This run uses the IHP SG13G2 PDK with a modified .lib file. The gates' delay, capacitance and power values were changed, so the results differ from those of the original IHP SG13G2. The other PDK files (.lef, .gds, wire RC) are unchanged.

$ cat src/rtl/ppu_resp_ctrl.sv
// Request/response controller between the EX stage and a multi-cycle posit datapath.
// Handles NaR and divide-by-zero shortcuts and a bounded wait for the datapath result.
module ppu_resp_ctrl #(
  parameter int unsigned              PPU_OP_WIDTH = 3,
  parameter logic [PPU_OP_WIDTH-1:0]  OP_DIV       = PPU_OP_WIDTH'(3),
  parameter int unsigned              TIMEOUT      = 64
) (
  input  logic                    clk,
  input  logic                    rst,
  input  logic                    ppu_valid_in,
  input  logic [31:0]             ppu_in1,
  input  logic [31:0]             ppu_in2,
  input  logic [PPU_OP_WIDTH-1:0] ppu_op,
  output logic [31:0]             ppu_out,
  output logic                    ppu_valid_o,
  output logic                    core_start_o,
  output logic [31:0]             core_in1_o,
  output logic [31:0]             core_in2_o,
  output logic [PPU_OP_WIDTH-1:0] core_op_o,
  input  logic [31:0]             core_out_i,
  input  logic                    core_done_i,
  output logic                    ppu_err_o
);

  localparam logic [1:0] StIdle = 2'd0;
  localparam logic [1:0] StBusy = 2'd1;
  localparam logic [1:0] StResp = 2'd2;

  localparam logic [31:0] NaR       = 32'h8000_0000;
  localparam logic [7:0]  CntLimit  = 8'(TIMEOUT - 1);

  logic [1:0]              state_q, state_d;
  logic [7:0]              cnt_q, cnt_d;
  logic [31:0]             out_q, out_d;
  logic [31:0]             in1_q, in1_d;
  logic [31:0]             in2_q, in2_d;
  logic [PPU_OP_WIDTH-1:0] op_q, op_d;
  logic                    start_q, start_d;
  logic                    err_q, err_d;
  logic                    shortcut;

  assign shortcut = (ppu_in1 == NaR) || (ppu_in2 == NaR) ||
                    ((ppu_op == OP_DIV) && (ppu_in2 == 32'h0));

  always_comb begin
    state_d = state_q;
    cnt_d   = cnt_q;
    out_d   = out_q;
    in1_d   = in1_q;
    in2_d   = in2_q;
    op_d    = op_q;
    start_d = 1'b0;
    err_d   = err_q;
    case (state_q)
      StIdle: begin
        if (ppu_valid_in) begin
          in1_d = ppu_in1;
          in2_d = ppu_in2;
          op_d  = ppu_op;
          if (shortcut) begin
            out_d   = NaR;
            state_d = StResp;
          end else begin
            cnt_d   = 8'd0;
            start_d = 1'b1;
            state_d = StBusy;
          end
        end
      end
      StBusy: begin
        // Completion takes priority over an expiring timeout.
        if (core_done_i) begin
          out_d   = core_out_i;
          state_d = StResp;
        end else if (cnt_q == CntLimit) begin
          out_d   = NaR;
          err_d   = 1'b1;
          state_d = StResp;
        end else begin
          cnt_d = cnt_q + 8'd1;
        end
      end
      StResp:  state_d = StIdle;
      default: state_d = StIdle;
    endcase
  end

  always_ff @(posedge clk) begin
    if (rst) begin
      state_q <= StIdle;
      cnt_q   <= 8'd0;
      out_q   <= 32'h0;
      in1_q   <= 32'h0;
      in2_q   <= 32'h0;
      op_q    <= '0;
      start_q <= 1'b0;
      err_q   <= 1'b0;
    end else begin
      state_q <= state_d;
      cnt_q   <= cnt_d;
      out_q   <= out_d;
      in1_q   <= in1_d;
      in2_q   <= in2_d;
      op_q    <= op_d;
      start_q <= start_d;
      err_q   <= err_d;
    end
  end

  assign ppu_out      = out_q;
  assign ppu_valid_o  = (state_q == StResp);
  assign core_start_o = start_q;
  assign core_in1_o   = in1_q;
  assign core_in2_o   = in2_q;
  assign core_op_o    = op_q;
  assign ppu_err_o    = err_q;

endmodule

$ cat config.mk
export PLATFORM = ihp-sg13g2
export DESIGN_NAME = ppu_resp_ctrl
export DESIGN_NICKNAME = d
export VERILOG_FILES = /design/src/rtl/ppu_resp_ctrl.sv
export SDC_FILE = /design/constraint.sdc
export NUM_CORES = 1
export LEC_CHECK = 0
export ABC_AREA = 1
export BUFFER_PORTS_ARGS = -buffer_cell sg13g2_buf_4
export CAP_MARGIN = 5
export CORE_MARGIN = 20
export CORE_UTILIZATION = 32
export DETAILED_ROUTE_END_ITERATION = 8
export HOLD_SLACK_MARGIN = 0.1
export LIB_FILES = /design/modified/sg13g2_stdcell_typ_1p20V_25C.lib
export PLACE_DENSITY_LB_ADDON = 0.2
export SYNTH_ARGS = -nofsm -noshare
export SYNTH_HDL_FRONTEND = slang
export SYNTH_SLANG_ARGS = --single-unit
$ cat constraint.sdc
create_clock -name clk -period 3.1 [get_ports clk]
set_input_delay 0.465 -clock clk [delete_from_list [all_inputs] [get_ports clk]]
set_output_delay 0.465 -clock clk [all_outputs]
set_load 0.005 [all_outputs]
$ cat ihp-sg13g2_excerpts/config.mk
# From ihp-sg13g2/config.mk (excerpt)
# A value set with ?= is a default, which the design's own settings replace.
export DONT_USE_CELLS += \
sg13g2_lgcp_1 \
sg13g2_sighold \
sg13g2_slgcp_1 \
sg13g2_dfrbp_2
export IO_PLACER_V ?= Metal2
export IO_PLACER_H ?= Metal3
export MIN_ROUTING_LAYER    ?= Metal2
export MAX_ROUTING_LAYER    ?= Metal5
$ cat ihp-sg13g2_excerpts/tech.lef
# From ihp-sg13g2/lef/sg13g2_tech.lef (excerpt)
LAYER Metal1
  TYPE ROUTING ;
  DIRECTION HORIZONTAL ;
  PITCH 0.42 ;
  WIDTH 0.16 ;
END Metal1
LAYER Metal2
  TYPE ROUTING ;
  DIRECTION VERTICAL ;
  PITCH 0.48 ;
  WIDTH 0.20 ;
END Metal2
LAYER Metal3
  TYPE ROUTING ;
  DIRECTION HORIZONTAL ;
  PITCH 0.42 ;
  WIDTH 0.20 ;
END Metal3
LAYER Metal4
  TYPE ROUTING ;
  DIRECTION VERTICAL ;
  PITCH 0.48 ;
  WIDTH 0.20 ;
END Metal4
LAYER Metal5
  TYPE ROUTING ;
  DIRECTION HORIZONTAL ;
  PITCH 0.42 ;
  WIDTH 0.20 ;
END Metal5
# From ihp-sg13g2/lef/sg13g2_stdcell.lef (excerpt)
SITE CoreSite
  CLASS CORE ;
  SIZE 0.48 BY 3.78 ;
END CoreSite
$ cat ihp-sg13g2_excerpts/setRC.tcl
# From ihp-sg13g2/setRC.tcl (excerpt)
# Resistance in kohm and capacitance in pF, per um of wire. Final timing uses extracted values instead.
set_layer_rc -layer Metal2 -resistance 2.53519E-03 -capacitance 1.69121E-04
set_layer_rc -layer Metal3 -resistance 1.54329E-03 -capacitance 1.82832E-04
set_layer_rc -layer Metal4 -resistance 6.31424E-04 -capacitance 1.66454E-04
set_layer_rc -layer Metal5 -resistance 6.84051E-04 -capacitance 8.57431E-05
set_wire_rc -signal -resistance 2.07259E-03 -capacitance 1.73072E-04
set_wire_rc -clock -resistance 2.48603E-03 -capacitance 1.44812E-04
$ cat ihp-sg13g2_excerpts/modified/cells.lib
/* modified .lib: these are not the original PDK's values */
/* Excerpt of the modified library that the flow read. Cells: for some kinds of gate, the type with
   the most total area after synthesis of run 1. Some cells of the worst setup path after layout of
   run 1 are included. Delay tables are given for some arcs of that path, cut to the rows and
   columns near its slews and loads. Where several tables fit an arc's edges, the slowest sets its
   delay; tables that set no delay on this path are left out. Further tables are examples, with
   their first few index points only. Other cells, attributes and tables are omitted. */
/* /design/modified/sg13g2_stdcell_typ_1p20V_25C.lib (modified) */
library (sg13g2_stdcell_typ_1p20V_25C) {
  delay_model : table_lookup;
  capacitive_load_unit (1,pf);
  leakage_power_unit : "1pW";
  time_unit : "1ns";
  voltage_unit : "1V";
  nom_voltage : 1.2;
  power_lut_template (POWER_7x7ds1) {
    variable_1 : input_transition_time;
    variable_2 : total_output_net_capacitance;
  }
  lu_table_template (TIMING_DELAY_7x7ds1) {
    variable_1 : input_net_transition;
    variable_2 : total_output_net_capacitance;
  }
  power_lut_template (passive_POWER_7x1ds1) {
    variable_1 : input_transition_time;
  }
  cell (sg13g2_a21o_1) {
    area : 12.7008;
    cell_leakage_power : 83.8969;
    pin (X) {
      direction : "output";
      function : "((A1*A2)+B1)";
      timing () {
        related_pin : "B1";
        timing_sense : positive_unate;
        timing_type : combinational;
        when : "(A1 * !A2)";
        cell_fall (TIMING_DELAY_7x7ds1) {
          index_1 ("0.0186, 0.0966, 0.174");
          index_2 ("0.001, 0.0234");
          values ( \
            "0.118084, 0.202726", \
            "0.160541, 0.245671", \
            "0.191467, 0.278587" \
          );
        }
      }
    }
    pin (A1) {
      direction : "input";
      capacitance : 0.00260888;
    }
    pin (A2) {
      direction : "input";
      capacitance : 0.00269505;
    }
    pin (B1) {
      direction : "input";
      capacitance : 0.00252636;
    }
  }
  cell (sg13g2_buf_1) {
    area : 7.2576;
    cell_leakage_power : 90.4599;
    pin (X) {
      direction : "output";
      function : "A";
      timing () {
        related_pin : "A";
        timing_sense : positive_unate;
        timing_type : combinational;
        cell_rise (TIMING_DELAY_7x7ds1) {
          index_1 ("0.0186, 0.0966, 0.174");
          index_2 ("0.0234, 0.039");
          values ( \
            "0.104937, 0.144591", \
            "0.135797, 0.175516", \
            "0.155409, 0.195052" \
          );
        }
      }
    }
    pin (A) {
      direction : "input";
      capacitance : 0.00233129;
    }
  }
  cell (sg13g2_dfrbpq_1) {
    area : 48.9888;
    cell_leakage_power : 464.57;
    pin (Q) {
      direction : "output";
      function : "IQ";
      timing () {
        related_pin : "CLK";
        timing_sense : non_unate;
        timing_type : rising_edge;
        cell_fall (TIMING_DELAY_7x7ds1) {
          index_1 ("0.0186, 0.0966");
          index_2 ("0.001, 0.0234");
          values ( \
            "0.24377, 0.330406", \
            "0.303193, 0.390028" \
          );
        }
      }
    }
    pin (CLK) {
      direction : "input";
      capacitance : 0.00221574;
      internal_power () {
        rise_power (passive_POWER_7x1ds1) {
          index_1 ("0.0186, 0.0966");
          values ( \
            "0.0143608, 0.0138587" \
          );
        }
      }
    }
    pin (D) {
      direction : "input";
      capacitance : 0.0011357;
    }
    pin (RESET_B) {
      direction : "input";
      capacitance : 0.00406933;
    }
    ff (IQ,IQN) {
      clear : "RESET_B'";
      clocked_on : "CLK";
      next_state : "D";
    }
  }
  cell (sg13g2_inv_1) {
    area : 5.4432;
    cell_leakage_power : 34.6518;
    pin (Y) {
      direction : "output";
      function : "!(A)";
      timing () {
        related_pin : "A";
        timing_sense : negative_unate;
        timing_type : combinational;
        cell_rise (TIMING_DELAY_7x7ds1) {
          index_1 ("0.0186, 0.0966");
          index_2 ("0.001, 0.0234");
          values ( \
            "0.0269398, 0.111215", \
            "0.0521818, 0.166866" \
          );
        }
      }
      internal_power () {
        related_pin : "A";
        rise_power (POWER_7x7ds1) {
          index_1 ("0.0186, 0.0966, 0.174");
          index_2 ("0.001, 0.0234");
          values ( \
            "0.00126025, 0.0016206", \
            "0.00125987, 0.00142001", \
            "0.00141216, 0.00137377" \
          );
        }
      }
    }
    pin (A) {
      direction : "input";
      capacitance : 0.00246601;
    }
  }
  cell (sg13g2_inv_2) {
    area : 7.2576;
    pin (Y) {
      direction : "output";
      function : "!(A)";
      timing () {
        related_pin : "A";
        timing_sense : negative_unate;
        timing_type : combinational;
        cell_rise (TIMING_DELAY_7x7ds1) {
          index_1 ("0.0186, 0.0966, 0.174");
          index_2 ("0.001, 0.0468, 0.078");
          values ( \
            "0.0234252, 0.110436, 0.167089", \
            "0.0440992, 0.165998, 0.224923", \
            "0.0541377, 0.209738, 0.275734" \
          );
        }
      }
    }
    pin (A) {
      direction : "input";
      capacitance : 0.0048804;
    }
  }
  cell (sg13g2_nand2_1) {
    area : 7.2576;
    pin (Y) {
      direction : "output";
      function : "!(A*B)";
      timing () {
        related_pin : "A";
        timing_sense : negative_unate;
        timing_type : combinational;
        cell_fall (TIMING_DELAY_7x7ds1) {
          index_1 ("0.0186, 0.0966, 0.174");
          index_2 ("0.001, 0.0234, 0.039, 0.0648");
          values ( \
            "0.0271344, 0.111728, 0.169095, 0.263817", \
            "0.0476381, 0.149039, 0.207159, 0.302026", \
            "0.0591954, 0.181078, 0.243171, 0.339668" \
          );
        }
      }
    }
    pin (A) {
      direction : "input";
      capacitance : 0.00207787;
    }
    pin (B) {
      direction : "input";
      capacitance : 0.00214425;
    }
  }
  cell (sg13g2_nand3_1) {
    area : 9.072;
    cell_leakage_power : 46.2079;
    pin (Y) {
      direction : "output";
      function : "!(A*B*C)";
      internal_power () {
        related_pin : "C";
        rise_power (POWER_7x7ds1) {
          index_1 ("0.0186, 0.0966");
          index_2 ("0.001, 0.0234");
          values ( \
            "0.00237494, 0.00238697", \
            "0.00216054, 0.00227923" \
          );
        }
      }
    }
    pin (A) {
      direction : "input";
      capacitance : 0.00207343;
    }
    pin (B) {
      direction : "input";
      capacitance : 0.00216683;
    }
    pin (C) {
      direction : "input";
      capacitance : 0.002145;
    }
  }
  cell (sg13g2_nor2_1) {
    area : 7.2576;
    cell_leakage_power : 71.3142;
    pin (Y) {
      direction : "output";
      function : "!(A+B)";
      timing () {
        related_pin : "A";
        timing_sense : negative_unate;
        timing_type : combinational;
        cell_rise (TIMING_DELAY_7x7ds1) {
          index_1 ("0.0186, 0.0966, 0.174");
          index_2 ("0.001, 0.0234, 0.039");
          values ( \
            "0.0704725, 0.290501, 0.441329", \
            "0.110226, 0.342787, 0.494123", \
            "0.131826, 0.388409, 0.541676" \
          );
        }
      }
    }
    pin (A) {
      direction : "input";
      capacitance : 0.00304068;
    }
    pin (B) {
      direction : "input";
      capacitance : 0.00291906;
    }
  }
  cell (sg13g2_o21ai_1) {
    area : 9.072;
    cell_leakage_power : 78.5168;
    pin (Y) {
      direction : "output";
      function : "!((A1+A2)*B1)";
      timing () {
        related_pin : "A2";
        timing_sense : negative_unate;
        timing_type : combinational;
        cell_fall (TIMING_DELAY_7x7ds1) {
          index_1 ("0.0186, 0.0966, 0.174");
          index_2 ("0.001, 0.0234, 0.039");
          values ( \
            "0.0605565, 0.205856, 0.304704", \
            "0.096351, 0.259861, 0.359986", \
            "0.115918, 0.304384, 0.409255" \
          );
        }
      }
    }
    pin (A1) {
      direction : "input";
      capacitance : 0.00310183;
    }
    pin (A2) {
      direction : "input";
      capacitance : 0.00307335;
    }
    pin (B1) {
      direction : "input";
      capacitance : 0.00295286;
    }
  }
  cell (sg13g2_tiehi) {
    area : 7.2576;
    cell_leakage_power : 55.1628;
    pin (L_HI) {
      direction : "output";
      function : "1";
    }
  }
}
The following results are with the modified .lib, not the original.
=== The excerpt's cells in the synthesized netlist of run 1 ===
{| class="wikitable"
|+ Cells by type
! cell !! number !! area of all instances (µm²)
|-
| dfrbpq_1 || 111 || 5437.8
|-
| inv_1 || 227 || 1235.6
|-
| nand3_1 || 102 || 925.3
|-
| a21o_1 || 64 || 812.9
|-
| nand2_1 || 89 || 645.9
|-
| o21ai_1 || 65 || 589.7
|-
| buf_1 || 27 || 196.0
|-
| inv_2 || 3 || 21.8
|-
| nor2_1 || 1 || 7.3
|-
| tiehi || 1 || 7.3
|-
| types not in the excerpt (9) || 85 || 927.2
|-
| all cells || 775 || 10806.6
|}

=== Slew, load and delay along the final worst setup path of run 1 ===
With extracted wires. A load is pins plus wire; the timer also models wire resistance, so a delay can differ from the table's value at that load.

* Kind: flip-flop to flip-flop
* Clock arrival at the launching flip-flop: 0.2723 ns

{| class="wikitable"
|+ Arcs
! cell !! timing arc !! edges !! wire delay to the input (ns) !! input transition (ns) !! load (pF) !! arc delay (ns) !! arrival at the output (ns)
|-
| dfrbpq_1 || CLK->Q || rise->fall || 0.0000 || 0.0255 || 0.0072 || 0.2731 || 0.5454
|-
| inv_1 || A->Y || fall->rise || 0.0000 || 0.0494 || 0.0093 || 0.0727 || 0.6181
|-
| nand2_1 || A->Y || rise->fall || 0.0001 || 0.0651 || 0.0028 || 0.0470 || 0.6652
|-
| inv_1 || A->Y || fall->rise || 0.0000 || 0.0331 || 0.0115 || 0.0736 || 0.7389
|-
| nand2_1 || A->Y || rise->fall || 0.0000 || 0.0721 || 0.0241 || 0.1397 || 0.8786
|-
| inv_2 || A->Y || fall->rise || 0.0006 || 0.1319 || 0.0250 || 0.1204 || 0.9996
|-
| buf_1 || A->X || rise->rise || 0.0005 || 0.1013 || 0.0319 || 0.1582 || 1.1583
|-
| buf_1 || A->X || rise->rise || 0.0002 || 0.1236 || 0.0286 || 0.1557 || 1.3142
|-
| buf_1 || A->X || rise->rise || 0.0003 || 0.1118 || 0.0277 || 0.1503 || 1.4648
|-
| buf_1 || A->X || rise->rise || 0.0002 || 0.1082 || 0.0349 || 0.1678 || 1.6328
|-
| o21ai_1 || A2->Y || rise->fall || 0.0006 || 0.1347 || 0.0037 || 0.1270 || 1.7604
|-
| a21o_1 || B1->X || fall->fall || 0.0000 || 0.0862 || 0.0031 || 0.1628 || 1.9232
|-
| inv_1 || A->Y || fall->rise || 0.0000 || 0.0370 || 0.0017 || 0.0358 || 1.9590
|}

* Data arrival time: 1.9591 ns
* Required time: 3.1902 ns
* Setup slack: 1.2312 ns

The following results are with the modified .lib, not the original.
==> results_dict.tcl, run 1 <==
set metrics [dict create \
    antenna_cells 0 \
    synth_cells 775 \
    grt_max_degree 17 \
    dp.cells 1104 \
    fp-row-count 47 \
    grt_pass1_vias 5599 \
    stdcell_count 1122 \
    synth_top_area_cell "dfrbpq_1" \
    reg2reg_slack_ns 1.23 \
    end_kind "flop" \
    max_cap_violations 0 \
    setup_viol 0 \
    synthDominantCellAreaShare 0.5032 \
    gp_congestion 0.5714 \
    syn-mean-instance-area_um2 13.94 \
    post-route-period-util 0.6028 \
    finalSetupTns_ns 0 \
    slew_violations 0 \
    max_freq_mhz 535.1 \
    drt_iter0_markers 143 \
    relSlewSlack 0.9162 \
    numCtsBuffers 17 \
    synth.top_cells.by_area "dfrbpq_1, inv_1, nand3_1" \
    p_per_area_nw_per_um2 296.7 \
    post-cts-setup-buffer-count 0 \
    status "complete, but fails checks" \
    totalWireLength_um 24880 \
    crit_buf_inv 8 \
    synth_seq_cells 111 \
    num-nets-final 1226 \
    grt_usage 0.06679 \
    worstSkewPairLatency_ns 0.28 \
    grt_setup_unrepaired "false" \
    ant_nets 0 \
    crit_top_cell "buf_1" \
    start_kind "flop" \
    clock_skew_ns 0.005594 \
    yosysWarningCount 1 \
    multiInputGateArea_um2 3674 \
    vias 5236 \
    yosys.cell_types.count 19 \
    ir_worst_vdd_mv 7.993 \
    hold_buffers 0 \
    initial_utilization 0.3317 \
    tapCellCount 0 \
    crit_family "buffers and inverters" \
    clk_pin_slew_worst_paths_ns 0.03 \
    clockBufferDepth 2 \
    crit_chain "inv_1 > nand2_1 > inv_1 > nand2_1 > inv_2 > buf_1 > buf_1 > buf_1 > buf_1 > o21ai_1 > a21o_1 > inv_1" \
    regArea_um2 5438 \
    drv_fanout 1 \
    fillers 2027 \
    via_per_inst 4.667 \
    synthesis.area_um2 10810 \
    drc 0 \
    drtPass1Iterations 4 \
    io_pins 205 \
    antenna_found_initial 0 \
    worst_slew_pin_slew_ns 0.2102 \
    htree_levels 4 \
    worstHoldPathType "primary input to flop" \
    grt_pass1_wl_um 37790 \
    clkSinkCount 111 \
    cts-root-buf "buf_8" \
    grt_overflow 0 \
    cts.repair.resized 0 \
    die_h_um 223.8 \
    hold_violations 0 \
    critical_path_required_ns 3.19 \
    min_period_ns 1.869 \
    critPathSlowestCell "dfrbpq_1" \
    io_buffers 204 \
    ys_seq_area_frac 0.5032 \
    crit_fanout 8 \
    die_w_um 223.8 \
    max_stage_delay_ns 0.27 \
    dp_hpwl_um 20720 \
    wl_per_cell_um 22.17 \
    drive_gt1_frac 0.2121 \
    leakage_nw 1064 \
    worst-setup-path-type "flop to flop" \
    coreArea_um2 32580 \
    die_area_um2 50070 \
    cts_tree "built" \
    area_growth_pct 41.87 \
    arrival_ns 1.96 \
    violations "fanout limit" \
]
[metrics by stage]
stage / setup slack, ns / total power, mW / hold WS (ns) / instance area (um^2) / utilization
final: 1.231 / 4.549 / 0.4175 / 15330 / 0.4706
after global routing: 0.9828 / 4.710 / 0.4122 / 15330 / 0.4706
after CTS: 1.192 / 4.597 / 0.3937 / 15330 / 0.4706
after detailed placement: 0.9085 / 3.338 / 0.4493 / 14580 / 0.4474
after global placement: 0.9109 / 3.334 / 0.4444 / 14580 / 0.4474
after floorplan: 1.633 / 3.029 / 0.4341 / 11600 / -
[cell usage in the layout (no fill, tap or decap), types with 2 or more instances in the layout]
| cell | Yosys | layout |
|---|---|---|
| inv_1 | 227 | 227 |
| buf_4 | 2 | 204 |
| dfrbpq_1 | 111 | 111 |
| tiehi | 1 | 111 |
| nand3_1 | 102 | 102 |
| nand2_1 | 89 | 89 |
| o21ai_1 | 65 | 65 |
| a21o_1 | 64 | 64 |
| buf_1 | 27 | 60 |
| nand2b_1 | 44 | 44 |
| buf_16 | 0 | 16 |
| nand2b_2 | 11 | 11 |
| nand4_1 | 8 | 8 |
| inv_2 | 3 | 3 |
| nand3b_1 | 2 | 2 |
| nand2_2 | 2 | 2 |
[metal layers]
layer   global-route usage  up-vias  routed length, um
Metal1                   -     3009                  -
Metal2              0.1560     2193              12770
Metal3              0.1152       32              12000
Metal4                   0        2                107
Metal5                   0        -                  7
[final timing paths]
kind,start,end,cells past startpoint
setup / recovery,state_q[1]$_SDFFE_PP0P_,core_in1_o[21]$_SDFFE_PP0P_,12
hold / removal,ppu_op[1],core_op_o[1]$_SDFFE_PP0P_,4
setup reg to reg,state_q[1]$_SDFFE_PP0P_,core_in1_o[21]$_SDFFE_PP0P_,12
hold reg to reg,ppu_out[4]$_SDFFE_PP0P_,ppu_out[4]$_SDFFE_PP0P_,3
[area by class of cell]
type                    instances  area share
flip-flops and latches        111      0.3547
inverters                     231     0.08272
multi-input cells             388      0.2396
tie cells                     111     0.05254
repair buffers                263      0.2211
clock buffers                  18     0.04935
[registers in the layout (all words and copies together) (netlist names)]
| register | count |
|---|---|
| state_q | 2 |
| ppu_err_o | 1 |
| cnt_q | 8 |
| core_in2_o | 32 |
| core_op_o | 3 |
| core_in1_o | 32 |
| ppu_out | 32 |
| core_start_o | 1 |
[synthesized netlist by cell type]
cell type	number
a21o_1	64
buf_8	4
nor2_1	1
buf_4	2
inv_4	1
tiehi	1
inv_2	3
nand2_2	2
dfrbpq_1	111
nand4_1	8
buf_1	27
nand2b_2	11
nand2b_1	44
buf_2	11
nand3_1	102
o21ai_1	65
nand2_1	89
nand3b_1	2
inv_1	227
[cells by family (layout without fill, tap and decap cells)]
logic type             Yosys count  in the layout  share of synthesized area
other                            1            111                  0.0006716
DFF                            111            111                     0.5032
buffers and inverters          275            512                     0.1561
AOI/OAI and AO/OA              129            129                     0.1298
and+or+nand+nor                259            259                     0.2102
[worst register-to-register path, stage by stage, from the launching register on]
cell and delay (ns):
dfrbpq_1 0.27, inv_1 0.07, nand2_1 0.05, inv_1 0.07, nand2_1 0.14, inv_2 0.12, buf_1 0.16, buf_1 0.16
buf_1 0.15, buf_1 0.17, o21ai_1 0.13, a21o_1 0.16, inv_1 0.04
[power breakdown]
part           switching [mW]  internal [mW]
combinational           0.222          0.311
sequential             0.0442           2.73
clock                   0.386          0.852
total                   0.653           3.90
(Power assumes the default switching activity.)
==> inputs of run 2 (changes only) <==
- clock period: 3.1 -> 1.9 ns (I/O delays scaled with it)
The following results are with the modified .lib, not the original.
==> results_dict.tcl, run 2 (synthesized netlist as in run 1, its figures left out) <==
set metrics [dict create \
    end_kind "flop" \
    clk_pin_slew_worst_paths_ns 0.03 \
    initial_utilization 0.3317 \
    status "complete, but fails checks" \
    crit_fanout 8 \
    final_common_cell "inv_1" \
    die_w_um 223.8 \
    via_per_inst 4.640 \
    worst-setup-path-type "flop to flop" \
    slew_violations 0 \
    p_per_area_nw_per_um2 481.1 \
    htree_levels 4 \
    drive_gt1_frac 0.2164 \
    grt_pass1_wl_um 37700 \
    drv_fanout 1 \
    io_pins 205 \
    clockBufferDepth 2 \
    worstHoldPathType "primary input to flop" \
    hold_violations 0 \
    dp_hpwl_um 20780 \
    finalSetupTns_ns 0 \
    antenna_found_initial 0 \
    gp_congestion 0.5729 \
    violations "fanout limit" \
    ir_worst_vdd_mv 8.129 \
    area_growth_pct 42.80 \
    min_period_ns 1.667 \
    hold_ws_ns 0.2413 \
    max_cap_violations 0 \
    worst_slew_pin_slew_ns 0.2433 \
    grt_pass1_vias 5687 \
    numCtsBuffers 17 \
    num-nets-final 1236 \
    final_cell_mix "inv_1, buf_4, dfrbpq_1, tiehi, nand3_1" \
    ant_nets 0 \
    arrival_ns 1.76 \
    wl_per_cell_um 21.89 \
    worstSkewPairLatency_ns 0.27 \
    start_kind "flop" \
    critical_path_required_ns 1.99 \
    placed_cell_area_um2 14670 \
    setup_viol 0 \
    stdcell_count 1132 \
    antenna_cells 0 \
    post-route-period-util 0.8774 \
    dp.cells 1114 \
    grt_max_degree 17 \
    grt_setup_unrepaired "false" \
    die_area_um2 50070 \
    drtPass1Iterations 4 \
    relSlewSlack 0.9030 \
    clock_skew_ns 0.005456 \
    vias 5253 \
    fin_area_um2 15430 \
    die_h_um 223.8 \
    cts-root-buf "buf_8" \
    drt_iter0_markers 169 \
    postLayoutCoreUtil 0.4737 \
    max_freq_mhz 599.9 \
    io_buffers 204 \
    drc 0 \
    totalWireLength_um 24780 \
    leakage_nw 1057 \
    tapCellCount 0 \
    cts_tree "built" \
    coreArea_um2 32580 \
    grt_usage 0.06626 \
    fp-row-count 47 \
    post-cts-setup-buffer-count 0 \
    clkSinkCount 111 \
    grt_overflow 0 \
]
## run 2: changes by cell type in the layout (fill, tap and decap cells not counted), sizes merged
cell / change
buf: +10
## run 2: per-stage QoR
stage | total power, mW | worst slack [ns]
after floorplan | 4.942 | 0.5268
after global placement | 5.452 | 0.07556
after detailed placement | 5.458 | 0.04744
after CTS | 7.504 | 0.1730
after global routing | 7.691 | 0.00009437
final | 7.425 | 0.2330
## run 2: layout make-up
type | instances | area (um^2)
repair buffers | 273 | 3489
flip-flops and latches | 111 | 5438
tie cells | 111 | 805.6
clock buffers | 18 | 756.6
fillers | 2051 | 17140
inverters | 231 | 1268
multi-input cells | 388 | 3674
## run 2: routing by layer
layer   vias up  track usage  wire [um]
Metal3       28       0.1172      12070
Metal2     2197       0.1510      12580
Metal4        2            0        125
Metal1     3026            -          -
Metal5        -            0          9
## run 2: critical path: stages, from the launching register on
cell,delay [ns]
dfrbpq_1,0.27
inv_1,0.07
nand2_1,0.05
inv_1,0.09
nand2_1,0.09
inv_2,0.15
buf_8,0.10
buf_1,0.16
buf_1,0.17
o21ai_1,0.12
a21o_1,0.17
inv_1,0.04
## run 2: repair_timing
item / 4_1_cts / 5_1_grt
endpoints found under the setup margin: 0 / 2
hold buffers: 0 / 0
resized for setup: 0 / 1
## run 2: power breakdown
part / internal [mW] / total [mW] / switching (mW)
Combinational: 0.518 / 0.883 / 0.364
Sequential: 4.46 / 4.53 / 0.0725
Clock: 1.39 / 2.01 / 0.621
## run 2: worst paths after layout
| path | slack [ns] | depth (start not counted) | to | startpoint |
|---|---|---|---|---|
| worst min-delay path | 0.24 | 4 | core_op_o[1]$_SDFFE_PP0P_ | ppu_op[1] |
| worst max-delay path | 0.23 | 11 | core_in1_o[18]$_SDFFE_PP0P_ | state_q[1]$_SDFFE_PP0P_ |
| worst max register to register | 0.23 | 11 | core_in1_o[18]$_SDFFE_PP0P_ | state_q[1]$_SDFFE_PP0P_ |
| worst min register to register | 0.46 | 3 | ppu_out[5]$_SDFFE_PP0P_ | ppu_out[5]$_SDFFE_PP0P_ |
==> inputs of run 3 (changes only) <==
- BUFFER_PORTS_ARGS: -buffer_cell sg13g2_buf_4 -> unset
- DONT_BUFFER_PORTS: unset -> 1
The following results are with the modified .lib, not the original.
==> results_dict.tcl, run 3 (synthesized netlist as in run 1, its figures left out) <==
set metrics [dict create \
    post-cts-setup-buffer-count 0 \
    status "complete, but fails checks" \
    die_w_um 223.8 \
    dp_hpwl_um 19610 \
    metal3_usage 0.1118 \
    area_growth_pct 16.12 \
    clk_pin_slew_worst_paths_ns 0.03 \
    end_kind "flop" \
    hold_ws_ns 0.1837 \
    die_area_um2 50070 \
    clock_skew_ns 0.006542 \
    ant_nets 0 \
    fp-row-count 47 \
    hold_buffers 0 \
    cts_tree "built" \
    grt_setup_unrepaired "false" \
    dp.cells 914 \
    worstHoldPathType "primary input to flop" \
    num-nets-final 1036 \
    worst_slew_pin_slew_ns 0.2650 \
    worstSkewPairLatency_ns 0.27 \
    drv_fanout 1 \
    pre_cts_slack_ns 0.007670 \
    finalSetupTns_ns 0 \
    hold_violations 0 \
    p_per_area_nw_per_um2 566.3 \
    postLayoutCoreUtil 0.3852 \
    use_metal4 0 \
    setup_viol 0 \
    vias 4697 \
    leakage_nw 1192 \
    grt_pass1_vias 4947 \
    metal2Wirelength_um 11960 \
    drt_iter0_markers 160 \
    grt_overflow 0 \
    drive_gt1_frac 0.04721 \
    holdPathStages 3 \
    cts.repair.resized 0 \
    coreArea_um2 32580 \
    io_buffers 0 \
    antenna_found_initial 0 \
    stdcell_count 932 \
    via_per_inst 5.040 \
    final_common_cell "inv_1" \
    max_freq_mhz 592.4 \
    start_kind "flop" \
    worst-setup-path-type "flop to flop" \
    arrival_ns 1.78 \
    clockBufferDepth 2 \
    post-route-period-util 0.8885 \
    die_h_um 223.8 \
    min_period_ns 1.688 \
    wl_per_cell_um 25.41 \
    final_cell_mix "inv_1, dfrbpq_1, tiehi" \
    r2r_cells 14 \
    cts-root-buf "buf_8" \
    numCtsBuffers 17 \
    grt_max_degree 17 \
    crit_fanout 8 \
    clkSinkCount 111 \
    drc 0 \
    tapCellCount 0 \
    htree_levels 4 \
    relSlewSlack 0.8943 \
    layout_setup_ws_ns 0.2119 \
    violations "fanout limit" \
    initial_utilization 0.3317 \
    slew_violations 0 \
    max_cap_violations 0 \
    drtPass1Iterations 4 \
    dr_wl_metal3_um 11610 \
    grt_usage 0.06318 \
    totalWireLength_um 23680 \
    grt_use_metal2 0.1439 \
    route.metal4.wl_um 110 \
    ir_worst_vdd_mv 7.742 \
    top_usage_layer "Metal2" \
    critical_path_required_ns 1.99 \
    gp_congestion 0.5725 \
    io_pins 205 \
    antenna_cells 0 \
    grt_pass1_wl_um 35280 \
]
-- run 3: cell count changes in the layout (fill, tap and decap cells not counted) --
cell and delta:
buf_1 +1, buf_8 +3, buf_4 -204
-- run 3: worst paths after layout --
path,endpoint,slack [ns],from
worst max-delay path,ppu_out[28]$_SDFFE_PP0P_,0.21,cnt_q[1]$_SDFFE_PP0P_
worst min-delay path,core_op_o[1]$_SDFFE_PP0P_,0.18,ppu_op[1]
worst max register to register,ppu_out[28]$_SDFFE_PP0P_,0.21,cnt_q[1]$_SDFFE_PP0P_
worst min register to register,cnt_q[4]$_SDFFE_PP0P_,0.47,cnt_q[4]$_SDFFE_PP0P_
-- run 3: cell type report --
type | count | area [um^2]
fillers | 2164 | 20030
flip-flops and latches | 111 | 5438
multi-input cells | 388 | 3674
inverters | 231 | 1268
tie cells | 111 | 805.6
clock buffers | 18 | 756.6
repair buffers | 73 | 606.0
-- run 3: critical path: stages, from the launching register on --
cell and delay [ns]:
dfrbpq_1 0.29, nand2_2 0.07, inv_2 0.05, nand4_1 0.15
inv_2 0.09, nand3_1 0.10, nand2b_2 0.05, nand3_1 0.10
inv_4 0.05, buf_1 0.07, buf_1 0.16, buf_1 0.16
nand3_1 0.09, nand3_1 0.05, inv_1 0.04
-- run 3: power by group --
group / internal [mW] / switching, mW
sequential: 4.46 / 0.116
clock: 1.39 / 0.636
combinational: 0.228 / 0.277
total: 6.08 / 1.03
-- run 3: metrics by stage --
step | instance area [um^2] | power, mW
4_1_cts | 12550 | 7.178
3_3_place_gp | 11780 | 5.121
6_report | 12550 | 7.107
3_5_place_dp | 11790 | 5.123
2_1_floorplan | 11600 | 4.942
5_1_grt | 12550 | 7.352
-- run 3: metal layers --
metal / vias to the layer above / share of wire
Metal4: 0 / 0.0046
Metal3: 33 / 0.49
Metal2: 2033 / 0.50
Metal5: - / 0
Metal1: 2631 / -
